`src/rtl/uart_receiver.sv`:
```
`timescale 1ns/1ps
// uart_receiver
//   8N1 asynchronous serial receiver with mid-bit sampling, start-bit glitch
//   rejection, framing-error detection with break handling, and a small
//   show-ahead FIFO popped by a valid/ready handshake.
//
// Ports
//   clk          system clock
//   rst_n        asynchronous active-low reset
//   rx           serial line (idles high, asynchronous to clk)
//   clr_err      one-cycle pulse clearing framing_err and overrun
//   rx_ready     consumer takes rx_data this cycle
//   rx_data      byte at the FIFO head
//   rx_valid     FIFO not empty
//   rx_busy      frame in progress (any state other than idle)
//   framing_err  sticky: stop bit sampled low
//   overrun      sticky: a good byte was dropped because the FIFO was full
module uart_receiver #(
  parameter int unsigned CLKS_PER_BIT = 87,
  parameter int unsigned FIFO_DEPTH   = 4
) (
  input  logic       clk,
  input  logic       rst_n,
  input  logic       rx,
  input  logic       clr_err,
  input  logic       rx_ready,
  output logic [7:0] rx_data,
  output logic       rx_valid,
  output logic       rx_busy,
  output logic       framing_err,
  output logic       overrun
);

  localparam int unsigned CW = $clog2(CLKS_PER_BIT);
  localparam int unsigned AW = $clog2(FIFO_DEPTH);

  localparam logic [CW-1:0] HALF_M1  = CW'(CLKS_PER_BIT / 2 - 1);
  localparam logic [CW-1:0] BIT_LAST = CW'(CLKS_PER_BIT - 1);
  localparam logic [AW:0]   FULL_CNT = (AW + 1)'(FIFO_DEPTH);

  typedef enum logic [2:0] {
    S_IDLE,
    S_START,
    S_DATA,
    S_STOP,
    S_BREAK
  } state_t;

  logic          rx_meta_q;
  logic          rx_s_q;
  state_t        state_q;
  logic [CW-1:0] cnt_q;
  logic [2:0]    bit_idx_q;
  logic [7:0]    shift_q;

  logic [7:0]    mem_q [FIFO_DEPTH];
  logic [AW-1:0] wr_ptr_q;
  logic [AW-1:0] rd_ptr_q;
  logic [AW:0]   count_q;

  logic          framing_err_q;
  logic          overrun_q;

  logic stop_sample;
  logic fifo_full;
  logic pop;
  logic push;
  logic ovr_set;
  logic ferr_set;

  // Two-flop synchronizer; flops reset to the idle line level.
  always_ff @(posedge clk or negedge rst_n) begin
    if (!rst_n) begin
      rx_meta_q <= 1'b1;
      rx_s_q    <= 1'b1;
    end else begin
      rx_meta_q <= rx;
      rx_s_q    <= rx_meta_q;
    end
  end

  // A pop in the same cycle frees a slot, so a full FIFO can still accept
  // the byte without an overrun.
  always_comb begin
    stop_sample = (state_q == S_STOP) && (cnt_q == BIT_LAST);
    fifo_full   = (count_q == FULL_CNT);
    pop         = (count_q != '0) && rx_ready;
    push        = stop_sample && rx_s_q && (!fifo_full || pop);
    ovr_set     = stop_sample && rx_s_q && fifo_full && !pop;
    ferr_set    = stop_sample && !rx_s_q;
  end

  always_ff @(posedge clk or negedge rst_n) begin
    if (!rst_n) begin
      state_q   <= S_IDLE;
      cnt_q     <= '0;
      bit_idx_q <= '0;
      shift_q   <= '0;
    end else begin
      case (state_q)
        S_IDLE: begin
          if (!rx_s_q) begin
            state_q <= S_START;
            cnt_q   <= '0;
          end
        end
        S_START: begin
          if (cnt_q == HALF_M1) begin
            cnt_q     <= '0;
            bit_idx_q <= '0;
            state_q   <= rx_s_q ? S_IDLE : S_DATA;
          end else begin
            cnt_q <= cnt_q + CW'(1);
          end
        end
        S_DATA: begin
          if (cnt_q == BIT_LAST) begin
            cnt_q     <= '0;
            shift_q   <= {rx_s_q, shift_q[7:1]};
            bit_idx_q <= bit_idx_q + 3'd1;
            if (bit_idx_q == 3'd7) begin
              state_q <= S_STOP;
            end
          end else begin
            cnt_q <= cnt_q + CW'(1);
          end
        end
        S_STOP: begin
          if (cnt_q == BIT_LAST) begin
            cnt_q   <= '0;
            state_q <= rx_s_q ? S_IDLE : S_BREAK;
          end else begin
            cnt_q <= cnt_q + CW'(1);
          end
        end
        S_BREAK: begin
          // A held-low line yields one framing error, not a string of frames.
          if (rx_s_q) begin
            state_q <= S_IDLE;
          end
        end
        default: begin
          state_q <= S_IDLE;
          cnt_q   <= '0;
        end
      endcase
    end
  end

  always_ff @(posedge clk or negedge rst_n) begin
    if (!rst_n) begin
      for (int unsigned i = 0; i < FIFO_DEPTH; i++) begin
        mem_q[i] <= '0;
      end
      wr_ptr_q <= '0;
      rd_ptr_q <= '0;
      count_q  <= '0;
    end else begin
      if (push) begin
        mem_q[wr_ptr_q] <= shift_q;
        wr_ptr_q        <= wr_ptr_q + AW'(1);
      end
      if (pop) begin
        rd_ptr_q <= rd_ptr_q + AW'(1);
      end
      case ({push, pop})
        2'b10:   count_q <= count_q + (AW + 1)'(1);
        2'b01:   count_q <= count_q - (AW + 1)'(1);
        default: count_q <= count_q;
      endcase
    end
  end

  // Set wins over a coincident clear.
  always_ff @(posedge clk or negedge rst_n) begin
    if (!rst_n) begin
      framing_err_q <= 1'b0;
      overrun_q     <= 1'b0;
    end else begin
      framing_err_q <= ferr_set | (framing_err_q & ~clr_err);
      overrun_q     <= ovr_set  | (overrun_q & ~clr_err);
    end
  end

  always_comb begin
    rx_data     = mem_q[rd_ptr_q];
    rx_valid    = (count_q != '0);
    rx_busy     = (state_q != S_IDLE);
    framing_err = framing_err_q;
    overrun     = overrun_q;
  end

endmodule

```
`config.mk`:
```
export PLATFORM = ihp-sg13g2
export DESIGN_NAME = uart_receiver
export DESIGN_NICKNAME = d
export VERILOG_FILES = /design/src/rtl/uart_receiver.sv
export SDC_FILE = /design/constraint.sdc
export NUM_CORES = 1
export LEC_CHECK = 0
export BUFFER_PORTS_ARGS = -buffer_cell sg13g2_buf_4
export CAP_MARGIN = 20
export CORE_UTILIZATION = 50
export CTS_CLUSTER_DIAMETER = 60
export DETAILED_ROUTE_END_ITERATION = 16
export PLACE_DENSITY = 0.8
export SKIP_LAST_GASP = 1
export SLEW_MARGIN = 20
export SYNTH_ARGS = -nofsm -noshare
export SYNTH_HDL_FRONTEND = slang
export SYNTH_SLANG_ARGS = --single-unit
```
`constraint.sdc`:
```
create_clock -name clk -period 1.85 [get_ports clk]
set_input_delay 0.0925 -clock clk [delete_from_list [all_inputs] [get_ports clk]]
set_output_delay 0.0925 -clock clk [all_outputs]
set_load 0.01 [all_outputs]
```
Word-level counts from Yosys, hierarchy flattened
Index checks and enable logic that the tools add are counted.
W data, S select, Z words.
{"block": "totals", "register_bits": 64, "inputBits": 5, "output_inout_bits": 12, "elab_cells": 93}
{"block": "op_classes", "addsub": 6, "magnitude_cmp": 3, "eq_ne": 16, "n_mux": 23, "bitwise": 8, "n_reduce_logical": 22}
{"op": "$bwmux W32", "count": 1}
{"op": "$pmux W7 S4", "count": 1}
{"op": "$mux W3", "count": 9}
{"op": "$mux W8", "count": 3}
{"op": "$mux W7", "count": 3}
{"op": "$bmux W8 S2", "count": 1}
{"op": "$demux W8 S2", "count": 1}
{"op": "$pmux W3 S5", "count": 1}
{"op": "$pmux W3 S2", "count": 2}
{"op": "$ne A2 B2 Y1 const B", "count": 5}
{"op": "$eq A3 B3 Y1 const B", "count": 3}
{"op": "$logic_and A1 B1 Y1", "count": 8}
{"op": "$add A7 B1 Y7 const B", "count": 1}
{"op": "$eq A7 B6 Y1 const B", "count": 1}
{"op": "$eq A7 B7 Y1 const B", "count": 1}
{"op": "$add A3 B1 Y3 const B", "count": 2}
{"op": "$eq A3 B2 Y1 const B", "count": 2}
{"op": "$ge A3 B3 Y1 const B", "count": 2}
{"op": "$not A2 Y3", "count": 2}
{"op": "$reduce_and A6 Y1", "count": 1}
{"op": "$reduce_bool A3 Y1", "count": 2}
{"op": "$add A2 B1 Y2 const B", "count": 2}
{"op": "$reduce_and A2 Y1", "count": 2}
{"op": "$reduce_bool A2 Y1", "count": 2}
{"op": "15 further kinds", "count": 20}

Logic depth before layout (Yosys ltp)
Gate-level depths: netlist of the first run.
{"block": "logic_depth", "word_depth": 6, "depth_mapped": 7, "depth_no_buf": 5}

Worst setup path before layout of the first run
OpenSTA, ideal clock, no wires.
{"block": "synth_path", "path_kind": "flip-flop to flip-flop", "start": "register cnt_q[4]", "end": "register mem_q[17] (netlist name)", "setup_ns": 0.122, "arrival_ns": 1.185, "path_slack_ns": 0.543, "path_stages_with_launch": 8, "path_buffers": 2, "cell_sequence": "dfrbpq_1 nand3b_1 or4_1 buf_4 nor3_2 and2_1 buf_4 mux2_1"}
{"block": "synth_via", "elab_chain_len": 4}
{"element": "start: declaration", "line": "52", "text": "logic [CW-1:0] cnt_q;"}
{"element": "start signal: assignment", "line": "113", "text": "cnt_q <= cnt_q + CW'(1);"}
{"element": "start signal: assignment", "line": "125", "text": "cnt_q <= cnt_q + CW'(1);"}
{"element": "start signal: assignment", "line": "133", "text": "cnt_q <= cnt_q + CW'(1);"}
{"element": "$eq A7 B7 Y1", "line": "85", "text": "stop_sample = (state_q == S_STOP) && (cnt_q == BIT_LAST);"}
{"element": "$logic_and A1 B1 Y1", "line": "85"}
{"element": "$logic_and A1 B1 Y1 (2 in a row)", "line": "88", "text": "push = stop_sample && rx_s_q && (!fifo_full || pop);"}
{"element": "end signal: indexed assignment", "line": "160", "text": "mem_q[wr_ptr_q] <= shift_q;"}
{"element": "end: declaration", "line": "56", "text": "logic [7:0] mem_q [FIFO_DEPTH];"}
No other way between the ends.
A chain may end at the register's enable or synchronous reset.

Final worst setup path of the first run
{"block": "layout_path", "start": "register cnt_q[0]", "end": "register mem_q[16] (netlist name)"}
Same word-level chain as after synthesis.

==> impl_metrics.tcl, run 1 <==
set metrics [dict create \
    setup_tns_ns 0 \
    critical_path_arrival_ns 1.80 \
    violations "max-fanout violations" \
    worst_pin_slew_ns 0.405 \
    rr_endpoint "mem_q[16]" \
    nets 301 \
    routed_wl_mm 7.90 \
    synth-xor-area-share_pct 1.87 \
    synth_top_area_share_pct 57.6 \
    synth_cell_type_count 30 \
    grt_setup_unrepaired "false" \
    viasPerCell 6.63 \
    clock_latency_ns 0.33 \
    drv_fanout 1 \
    crit_family "simple AND/OR/NAND/NOR gates" \
    synth_warnings 1 \
    critPathMaxFanout 8 \
    vias 1948 \
    status "finished, violations left" \
    crit_type "reg -> reg" \
    drt_iter0_markers 144 \
    placeableCoreArea_mm2 0.0106 \
    slowest_delay_ns 0.32 \
    dieWidth_um 139 \
    grt_start_max_net_pins 17 \
    antenna_cells 0 \
    yosys.area.top_type "dfrbpq_1" \
    cts.htree.levels 4 \
    wl_per_cell_um 26.9 \
    cap_viol_max_count 0 \
    cts_setup_buffers 0 \
    cts-root-buf "buf_4" \
    fill_cells 524 \
    finalCriticalPeriod_ns 1.59 \
    grt_overflow 0 \
    multi_input_area_mm2 0.00218 \
    start_kind "flop" \
    detail-route-antenna-nets 0 \
    r2r_start "cnt_q[0]" \
    gp_congestion 0.461 \
    synth_comb_area_leader "multiplexers" \
    finClkSkew_ns 0.00330 \
    antenna_found_initial 0 \
    power_density_mw_per_mm2 547 \
    finalMaxSlewViolations 0 \
    finalCritPeriodShare_pct 86.1 \
    grt_pass1_wl_mm 12.8 \
    final_util_pct 58.5 \
    syn2layout_area_growth_pct 13.8 \
    drt_pass1_iterations 4 \
    final_hold_viol_count 0 \
    hold_path_class "reg -> reg" \
    power.leakage_nw 315 \
    cts_resized 0 \
    path_buf_inv 0 \
    num_rows 27 \
    relSlewSlack_pct 83.8 \
    clock_sinks 64 \
    start_util_pct 51.4 \
    cp_slowest_cell "or4_1" \
    cp_cell_sequence "nand3b_1 > or4_1 > nor3_2 > and2_1 > mux2_1" \
    drive_above_1_share_pct 12.9 \
    max_freq_mhz 628 \
    die_h_um 139 \
    cts.path.max_buffers 2 \
    cp_num_cells 5 \
    worstPathRequired_ns 2.06 \
    syn_area_mm2 0.00544 \
    endpoint "mem_q[16]" \
    io_buffers 16 \
    end_kind "flop" \
    startpoint "cnt_q[0]" \
    synth_area_per_cell_um2 22.1 \
    syn_inst 246 \
    synth_area_leaders "dfrbpq_1 58%, mux2_1 13%, mux4_1 5.6%" \
    dieArea_mm2 0.0194 \
    tritoncts "built" \
    drc_errors 0 \
    dp.final_hpwl_mm 5.65 \
    cts_inserted_buffers 17 \
    syn-num-nets 251 \
    finalSetupViolations 0 \
    synth-simple-area-share_pct 13.4 \
    taps 0 \
    io_pins 17 \
    muxShareOfSynthArea_pct 18.6 \
    ys_ff_latch 64 \
    ir_drop_uv 8850 \
    grt_usage_pct 5.88 \
    synth-compound-area-share_pct 6.16 \
    regToRegSetupSlack_ns 0.26 \
    ys_seq_area_share_pct 57.6 \
    grt_pass1_vias 2032 \
    seq_area_mm2 0.00314 \
    reg2reg_depth 5 \
    path_clk_slew_ns 0.03 \
]
## cell families after synthesis
| logic type | Yosys count |
|---|---|
| muxes | 47 |
| and+or+nand+nor | 78 |
| xor gates and xnor gates | 7 |
| buffers and inverters | 17 |
| AOI/OAI and AO/OA | 33 |
| DFF | 64 |
## final cells by class
type,count,share of cell area (%)
Clock buffer,17,6.33
Multi-Input combinational cell,165,35.2
Sequential cell,64,50.6
Inverter,9,0.791
Timing Repair Buffer,39,7.09
## per-layer routing
metal   GRT usage, %  vias to the layer above  wire [µm]
Metal5             0                        -          0
Metal3          8.67                       18       3250
Metal4             0                        0         86
Metal1             -                     1050          -
Metal2          15.7                      880       4560
## flip-flops by register name, summed over array words and instances, names as in the netlist
name,cells
overrun,1
count_q,3
bit_idx_q,3
mem_q,32
rd_ptr_q,2
rx_meta_q,1
framing_err,1
cnt_q,7
rx_s_q,1
shift_q,8
wr_ptr_q,2
state_q,3
## placed cells by master, fill, tap and decap left out, drive strengths merged, types with 8 or more instances in the layout
cell type	count
a21oi	10
buf	52
dfrbpq	64
inv	9
mux2	39
mux4	8
nand2	14
nand2b	8
nand3	12
nor2	14
o21ai	13
## per-stage QoR
stage / hold WS (ns) / instances / total power (W) / instance area (µm²) / setup WS, ns
floorplan: 0.143 / 246 / 0.00229 / 5440 / 0.543
global placement: 0.184 / 273 / 0.00237 / 5740 / 0.298
detailed placement: 0.184 / 273 / 0.00238 / 5740 / 0.263
CTS: 0.195 / 294 / 0.00340 / 6190 / 0.261
global route: 0.196 / 294 / 0.00351 / 6190 / 0.155
finish: 0.193 / 294 / 0.00339 / 6190 / 0.257
## Yosys cell counts, drive strengths merged
cell type and n:
dfrbpq 64, mux2 39, nand2 14, nor2 14, o21ai 13, nand3 12
a21oi 10, inv 9, buf 8, mux4 8, nand2b 8, nor3 7
nand3b 5, a21o 4, and2 4, nor4 4, xnor2 4, a221oi 3
a22oi 3, nand4 3, xor2 3, and4 2, nor2b 2, or4 2
or3 1
## where the power goes
part	total, W	switching [W]	internal [W]
Sequential	0.00206	0.0000728	0.00199
Combinational	0.000307	0.000154	0.000152
Clock	0.00102	0.000368	0.000650
Total	0.00339	0.000596	0.00279
## worst register-to-register path, delay by kind of cell, from the launching register on
kind             cells  stage delay [ns]
DFF                  1             0.22
and+or+nand+nor      4             1.03
muxes                1             0.22
## worst min-delay path by stage
stage | start | to | depth (start not counted)
after floorplan | rx | rx_meta_q | 1
after global placement | rx_meta_q | rx_s_q | 0
after detailed placement | rx_meta_q | rx_s_q | 0
after CTS | rx_meta_q | rx_s_q | 0
after global routing | rx_meta_q | rx_s_q | 0
final | rx_meta_q | rx_s_q | 0
## timing repair
action | 4_1_cts | 5_1_grt
endpoints found under the hold margin | 7 | 0
endpoints found under the setup margin | 0 | 0
hold buffers | 4 | 0
Power figures use the tool's default switching activity.
==> inputs of run 2 (changes only) <==
--- a/config.mk
+++ b/config.mk
@@ -7,6 +7,7 @@
 export LEC_CHECK = 0
 export BUFFER_PORTS_ARGS = -buffer_cell sg13g2_buf_4
 export CAP_MARGIN = 20
+export CORE_ASPECT_RATIO = 0.75
 export CORE_UTILIZATION = 50
 export CTS_CLUSTER_DIAMETER = 60
 export DETAILED_ROUTE_END_ITERATION = 16
==> constraint.sdc (replaced) <==
create_clock -name clk -period 2 [get_ports clk]
set_input_delay 0.1 -clock clk [delete_from_list [all_inputs] [get_ports clk]]
set_output_delay 0.1 -clock clk [all_outputs]
set_load 0.01 [all_outputs]
==> run 2 against run 1 <==
Net effect: the run still ends with max-fanout violations unresolved; register-to-register slack better by 0.08 ns; setup slack better by 0.083 ns; clock power down 8%; critical endpoint is now mem_q[19]; largest power group unchanged.
==> impl_metrics.tcl, run 2 (synthesis gave the netlist of run 1 again) <==
set metrics [dict create \
    drt_pass1_iterations 4 \
    cap_viol_max_count 0 \
    io_pins 17 \
    wl_metal2_mm 4.06 \
    reg2reg_depth 5 \
    status "finished, violations left" \
    grt_setup_unrepaired "false" \
    routed_wl_mm 7.88 \
    critical_path_arrival_ns 1.87 \
    timing.final.ws_setup_ns 0.340 \
    cp_cell_sequence "nand3b_1 > or4_1 > nor3_2 > and2_1 > mux2_1" \
    detail-route-antenna-nets 0 \
    slowest_delay_ns 0.35 \
    final_area_mm2 0.00618 \
    cts.path.max_buffers 2 \
    finalMaxSlewViolations 0 \
    path_clk_slew_ns 0.03 \
    grt_pass1_vias 2162 \
    placed_area_mm2 0.00572 \
    relSlewSlack_pct 83.4 \
    top_register "mem_q" \
    viasPerCell 6.75 \
    final_cell_mix "64 x dfrbpq_1, 39 x mux2_1, 17 x buf_4" \
    critPathMaxFanout 8 \
    hold_path_class "reg -> reg" \
    dp.final_hpwl_mm 5.80 \
    antenna_found_initial 0 \
    syn2layout_area_growth_pct 13.5 \
    power.leakage_nw 312 \
    nets 299 \
    start_kind "flop" \
    clock_sinks 64 \
    tritoncts "built" \
    finalCriticalPeriod_ns 1.66 \
    cp_num_cells 5 \
    ir_drop_uv 4100 \
    final_common_cell "dfrbpq_1" \
    final_hold_viol_count 0 \
    holdWs_ns 0.193 \
    finClkSkew_ns 0.00198 \
    drive_above_1_share_pct 13.0 \
    cts.htree.levels 4 \
    power_density_mw_per_mm2 507 \
    antenna_cells 0 \
    dieWidth_um 155 \
    end_kind "flop" \
    violations "max-fanout violations" \
    grt_usage_pct 6.01 \
    setup_tns_ns 0 \
    crit_family "simple AND/OR/NAND/NOR gates" \
    drt_iter0_markers 74 \
    min_path_cells 0 \
    wl_metal3_mm 3.79 \
    final_util_pct 59.2 \
    grt_start_max_net_pins 17 \
    grt_pass1_wl_mm 13.2 \
    cts_setup_buffers 0 \
    start_util_pct 52.2 \
    largest_reg_flops 32 \
    num_rows 23 \
    max_freq_mhz 602 \
    worst_pin_slew_ns 0.417 \
    cts-root-buf "buf_4" \
    taps 0 \
    grt_overflow 0 \
    io_buffers 16 \
    finalSetupViolations 0 \
    cts_inserted_buffers 17 \
    gp_congestion 0.447 \
    placeableCoreArea_mm2 0.0104 \
    dieArea_mm2 0.0195 \
    wl_per_cell_um 27.0 \
    drc_errors 0 \
    crit_type "reg -> reg" \
    reg_top3 "mem_q (32), shift_q (8), cnt_q (7)" \
    vias 1971 \
    path_buf_inv 0 \
    drv_fanout 1 \
    finalCritPeriodShare_pct 83.0 \
    pre_cts_slack_ns 0.334 \
    die_h_um 125 \
    dr_wl_metal4_um 31 \
    worstPathRequired_ns 2.21 \
    cp_slowest_cell "or4_1" \
    clock_latency_ns 0.33 \
]
==> run 2: cell count changes in the layout (fill, tap and decap cells not counted) <==
| cell | delta |
|---|---|
| buf_1 | -2 |
==> run 2: stage by stage <==
stage | power (W) | instances
after global routing | 0.00324 | 292
after floorplan | 0.00212 | 246
after detailed placement | 0.00220 | 271
after CTS | 0.00314 | 292
after global placement | 0.00219 | 271
final | 0.00313 | 292
==> run 2: worst paths after layout <==
kind | startpoint | slack (ns) | end
setup / recovery | cnt_q[4] | 0.34 | mem_q[19]
hold / removal | rx_meta_q | 0.19 | rx_s_q
setup reg to reg | cnt_q[4] | 0.34 | mem_q[19]
hold reg to reg | rx_meta_q | 0.19 | rx_s_q
max in group asynchronous | rst_n | 1.04 | state_q[2]
min in group asynchronous | rst_n | 0.36 | shift_q[7]
==> run 2: worst register-to-register path: stages, from the launching register on <==
cell	delay [ns]
dfrbpq_1	0.25
nand3b_1	0.19
or4_1	0.35
nor3_2	0.22
and2_1	0.31
mux2_1	0.22
==> run 2: cell type report <==
type,instances,area (µm²)
Clock buffer,17,392
Fill cell,487,4250
Inverter,9,49.0
Multi-Input combinational cell,165,2180
Sequential cell,64,3140
Timing Repair Buffer,37,425
==> run 2: routing by layer <==
metal	vias up	global-route usage, %	share of wire (%)
Metal1	1049	-	-
Metal2	909	14.2	51
Metal3	13	10.3	48
Metal4	0	0	0.39
Metal5	-	0	0
==> run 2: where the power goes <==
group          switching, W  internal, W
registers         0.0000699      0.00184
clock network      0.000338     0.000601
logic              0.000143     0.000140
==> run 2: repair_timing <==
item,4_1_cts,5_1_grt
hold buffers,4,0
gates resized for setup,0,0
endpoints found under the setup margin,0,0
hold endpoints to repair,7,0
==> inputs of run 3 (changes only) <==
==> constraint.sdc (replaced) <==
create_clock -name clk -period 1.7 [get_ports clk]
set_input_delay 0.085 -clock clk [delete_from_list [all_inputs] [get_ports clk]]
set_output_delay 0.085 -clock clk [all_outputs]
set_load 0.01 [all_outputs]
==> run 3 against run 2 <==
Net effect: the run still ends with max-fanout violations unresolved; sequential share of layout area shrank 0.22 points; critical endpoint is now mem_q[20]; flip-flop and latch count is the same; clock power grew 18%; utilization grew 0.26 points; final area grew 0.44%; routed wire length grew 5.2%; combinational power grew 20%; clock-buffer cell count is the same; critical path type unchanged; clock skew grew 0.0035 ns; worst hold slack gained 0.0018 ns; fmax grew 11%.
==> impl_metrics.tcl, run 3 (synthesis gave the netlist of run 1 again) <==
set metrics [dict create \
    holdWs_ns 0.195 \
    drive_above_1_share_pct 12.5 \
    syn2layout_area_growth_pct 14.0 \
    num_rows 23 \
    finalCriticalPeriod_ns 1.50 \
    grt_usage_pct 6.39 \
    io_buffers 16 \
    cap_viol_max_count 0 \
    cts_resized 0 \
    p_sw_share_pct 17.8 \
    end_kind "flop" \
    wl_metal2_mm 4.26 \
    crit_family "simple AND/OR/NAND/NOR gates" \
    grt_pass1_vias 2216 \
    final_common_cell "dfrbpq_1" \
    cts.path.max_buffers 2 \
    path_buf_inv 0 \
    start_util_pct 52.2 \
    metal2_usage_pct 15.5 \
    antenna_cells 0 \
    path_clk_slew_ns 0.03 \
    dieWidth_um 155 \
    dieArea_mm2 0.0195 \
    critical_path_arrival_ns 1.71 \
    drt_pass1_iterations 4 \
    violations "max-fanout violations" \
    die_h_um 125 \
    p_sw_w 0.000659 \
    power_frac_comb_pct 9.2 \
    grt_setup_unrepaired "false" \
    power.leakage_nw 305 \
    wl_per_cell_um 28.0 \
    wl_metal3_mm 3.92 \
    worstPathRequired_ns 1.91 \
    drc_errors 0 \
    max_freq_mhz 668 \
    status "finished, violations left" \
    routed_wl_mm 8.29 \
    drt_iter0_markers 86 \
    cp_slowest_cell "and2_1" \
    setup_tns_ns 0 \
    clock_latency_ns 0.33 \
    placeableCoreArea_mm2 0.0104 \
    finalCritPeriodShare_pct 88.1 \
    clkPwrFrac_pct 30.0 \
    cts.htree.levels 4 \
    final_hold_viol_count 0 \
    hold_path_class "reg -> reg" \
    use_metal4_pct 0 \
    start_kind "flop" \
    grt_pass1_wl_mm 13.9 \
    dr_wl_metal4_um 111 \
    gp_congestion 0.445 \
    ir_drop_uv 8060 \
    antenna_found_initial 0 \
    vias 2059 \
    detail-route-antenna-nets 0 \
    finalSetupViolations 0 \
    power_density_mw_per_mm2 596 \
    slowest_delay_ns 0.32 \
    finClkSkew_ns 0.00551 \
    cts-root-buf "buf_4" \
    top_register "mem_q" \
    internal_power_w 0.00304 \
    worst_pin_slew_ns 0.286 \
    cp_cell_sequence "nand3b_1 > or4_1 > nor3_2 > and2_1 > mux2_1" \
    clock_sinks 64 \
    nets 303 \
    reg_top3 "mem_q (32), shift_q (8), cnt_q (7)" \
    viasPerCell 6.96 \
    grt_overflow 0 \
    drv_fanout 1 \
    largest_reg_flops 32 \
    seqPwrFrac_pct 60.8 \
    critPathMaxFanout 8 \
    busiest_layer "Metal2" \
    final_cell_mix "64 x dfrbpq_1, 39 x mux2_1, 20 x buf_1" \
    io_pins 17 \
    dp.final_hpwl_mm 6.08 \
    cts_inserted_buffers 17 \
    fill_cells 512 \
    finalMaxSlewViolations 0 \
    crit_type "reg -> reg" \
    taps 0 \
    metal3_usage_pct 10.5 \
    relSlewSlack_pct 88.6 \
    tritoncts "built" \
    grt_start_max_net_pins 17 \
]
[run 3: cell type report]
type / instances / area, µm² / share of cell area, %
Timing Repair Buffer: 41 / 452 / 7.28
Clock buffer: 17 / 392 / 6.32
Multi-Input combinational cell: 165 / 2180 / 35.1
Sequential cell: 64 / 3140 / 50.5
Inverter: 9 / 49.0 / 0.789
[run 3: repair_timing]
item                                   in CTS  in global routing
setup endpoints to repair                   0                  0
setup buffers                               0                  0
endpoints found under the hold margin       7                  0
hold buffers                                4                  0
[run 3: final timing paths]
path	endpoint	startpoint	depth (start not counted)	slack [ns]
setup / recovery	mem_q[20]	cnt_q[4]	5	0.20
hold / removal	rx_s_q	rx_meta_q	0	0.19
setup reg to reg	mem_q[20]	cnt_q[4]	5	0.20
hold reg to reg	rx_s_q	rx_meta_q	0	0.19
max in group asynchronous	mem_q[5]	rst_n	4	0.84
min in group asynchronous	cnt_q[2]	rst_n	2	0.32
[run 3: per-stage QoR]
step | setup slack [ns] | total power, W | cell area, µm² | instances | util [%]
2_1_floorplan | 0.393 | 0.00249 | 5440 | 246 | -
3_3_place_gp | 0.278 | 0.00258 | 5750 | 275 | 55.1
3_5_place_dp | 0.226 | 0.00260 | 5750 | 275 | 55.1
4_1_cts | 0.206 | 0.00371 | 6210 | 296 | 59.5
5_1_grt | 0.109 | 0.00384 | 6210 | 296 | 59.5
6_report | 0.203 | 0.00370 | 6210 | 296 | 59.5
[run 3: power by group through the flow]
stage	Combinational, W	Clock (W)	Sequential, W
global placement	0.000319	0	0.00226
detailed placement	0.000332	0	0.00227
finish	0.000339	0.00111	0.00225
floorplan	0.000250	0	0.00224
global route	0.000379	0.00119	0.00226
CTS	0.000340	0.00112	0.00225
[run 3: metal layers]
metal   part of all wire, %  up-vias
Metal3                   47       34
Metal2                   51      964
Metal5                    0        -
Metal4                  1.3        0
Metal1                    -     1061
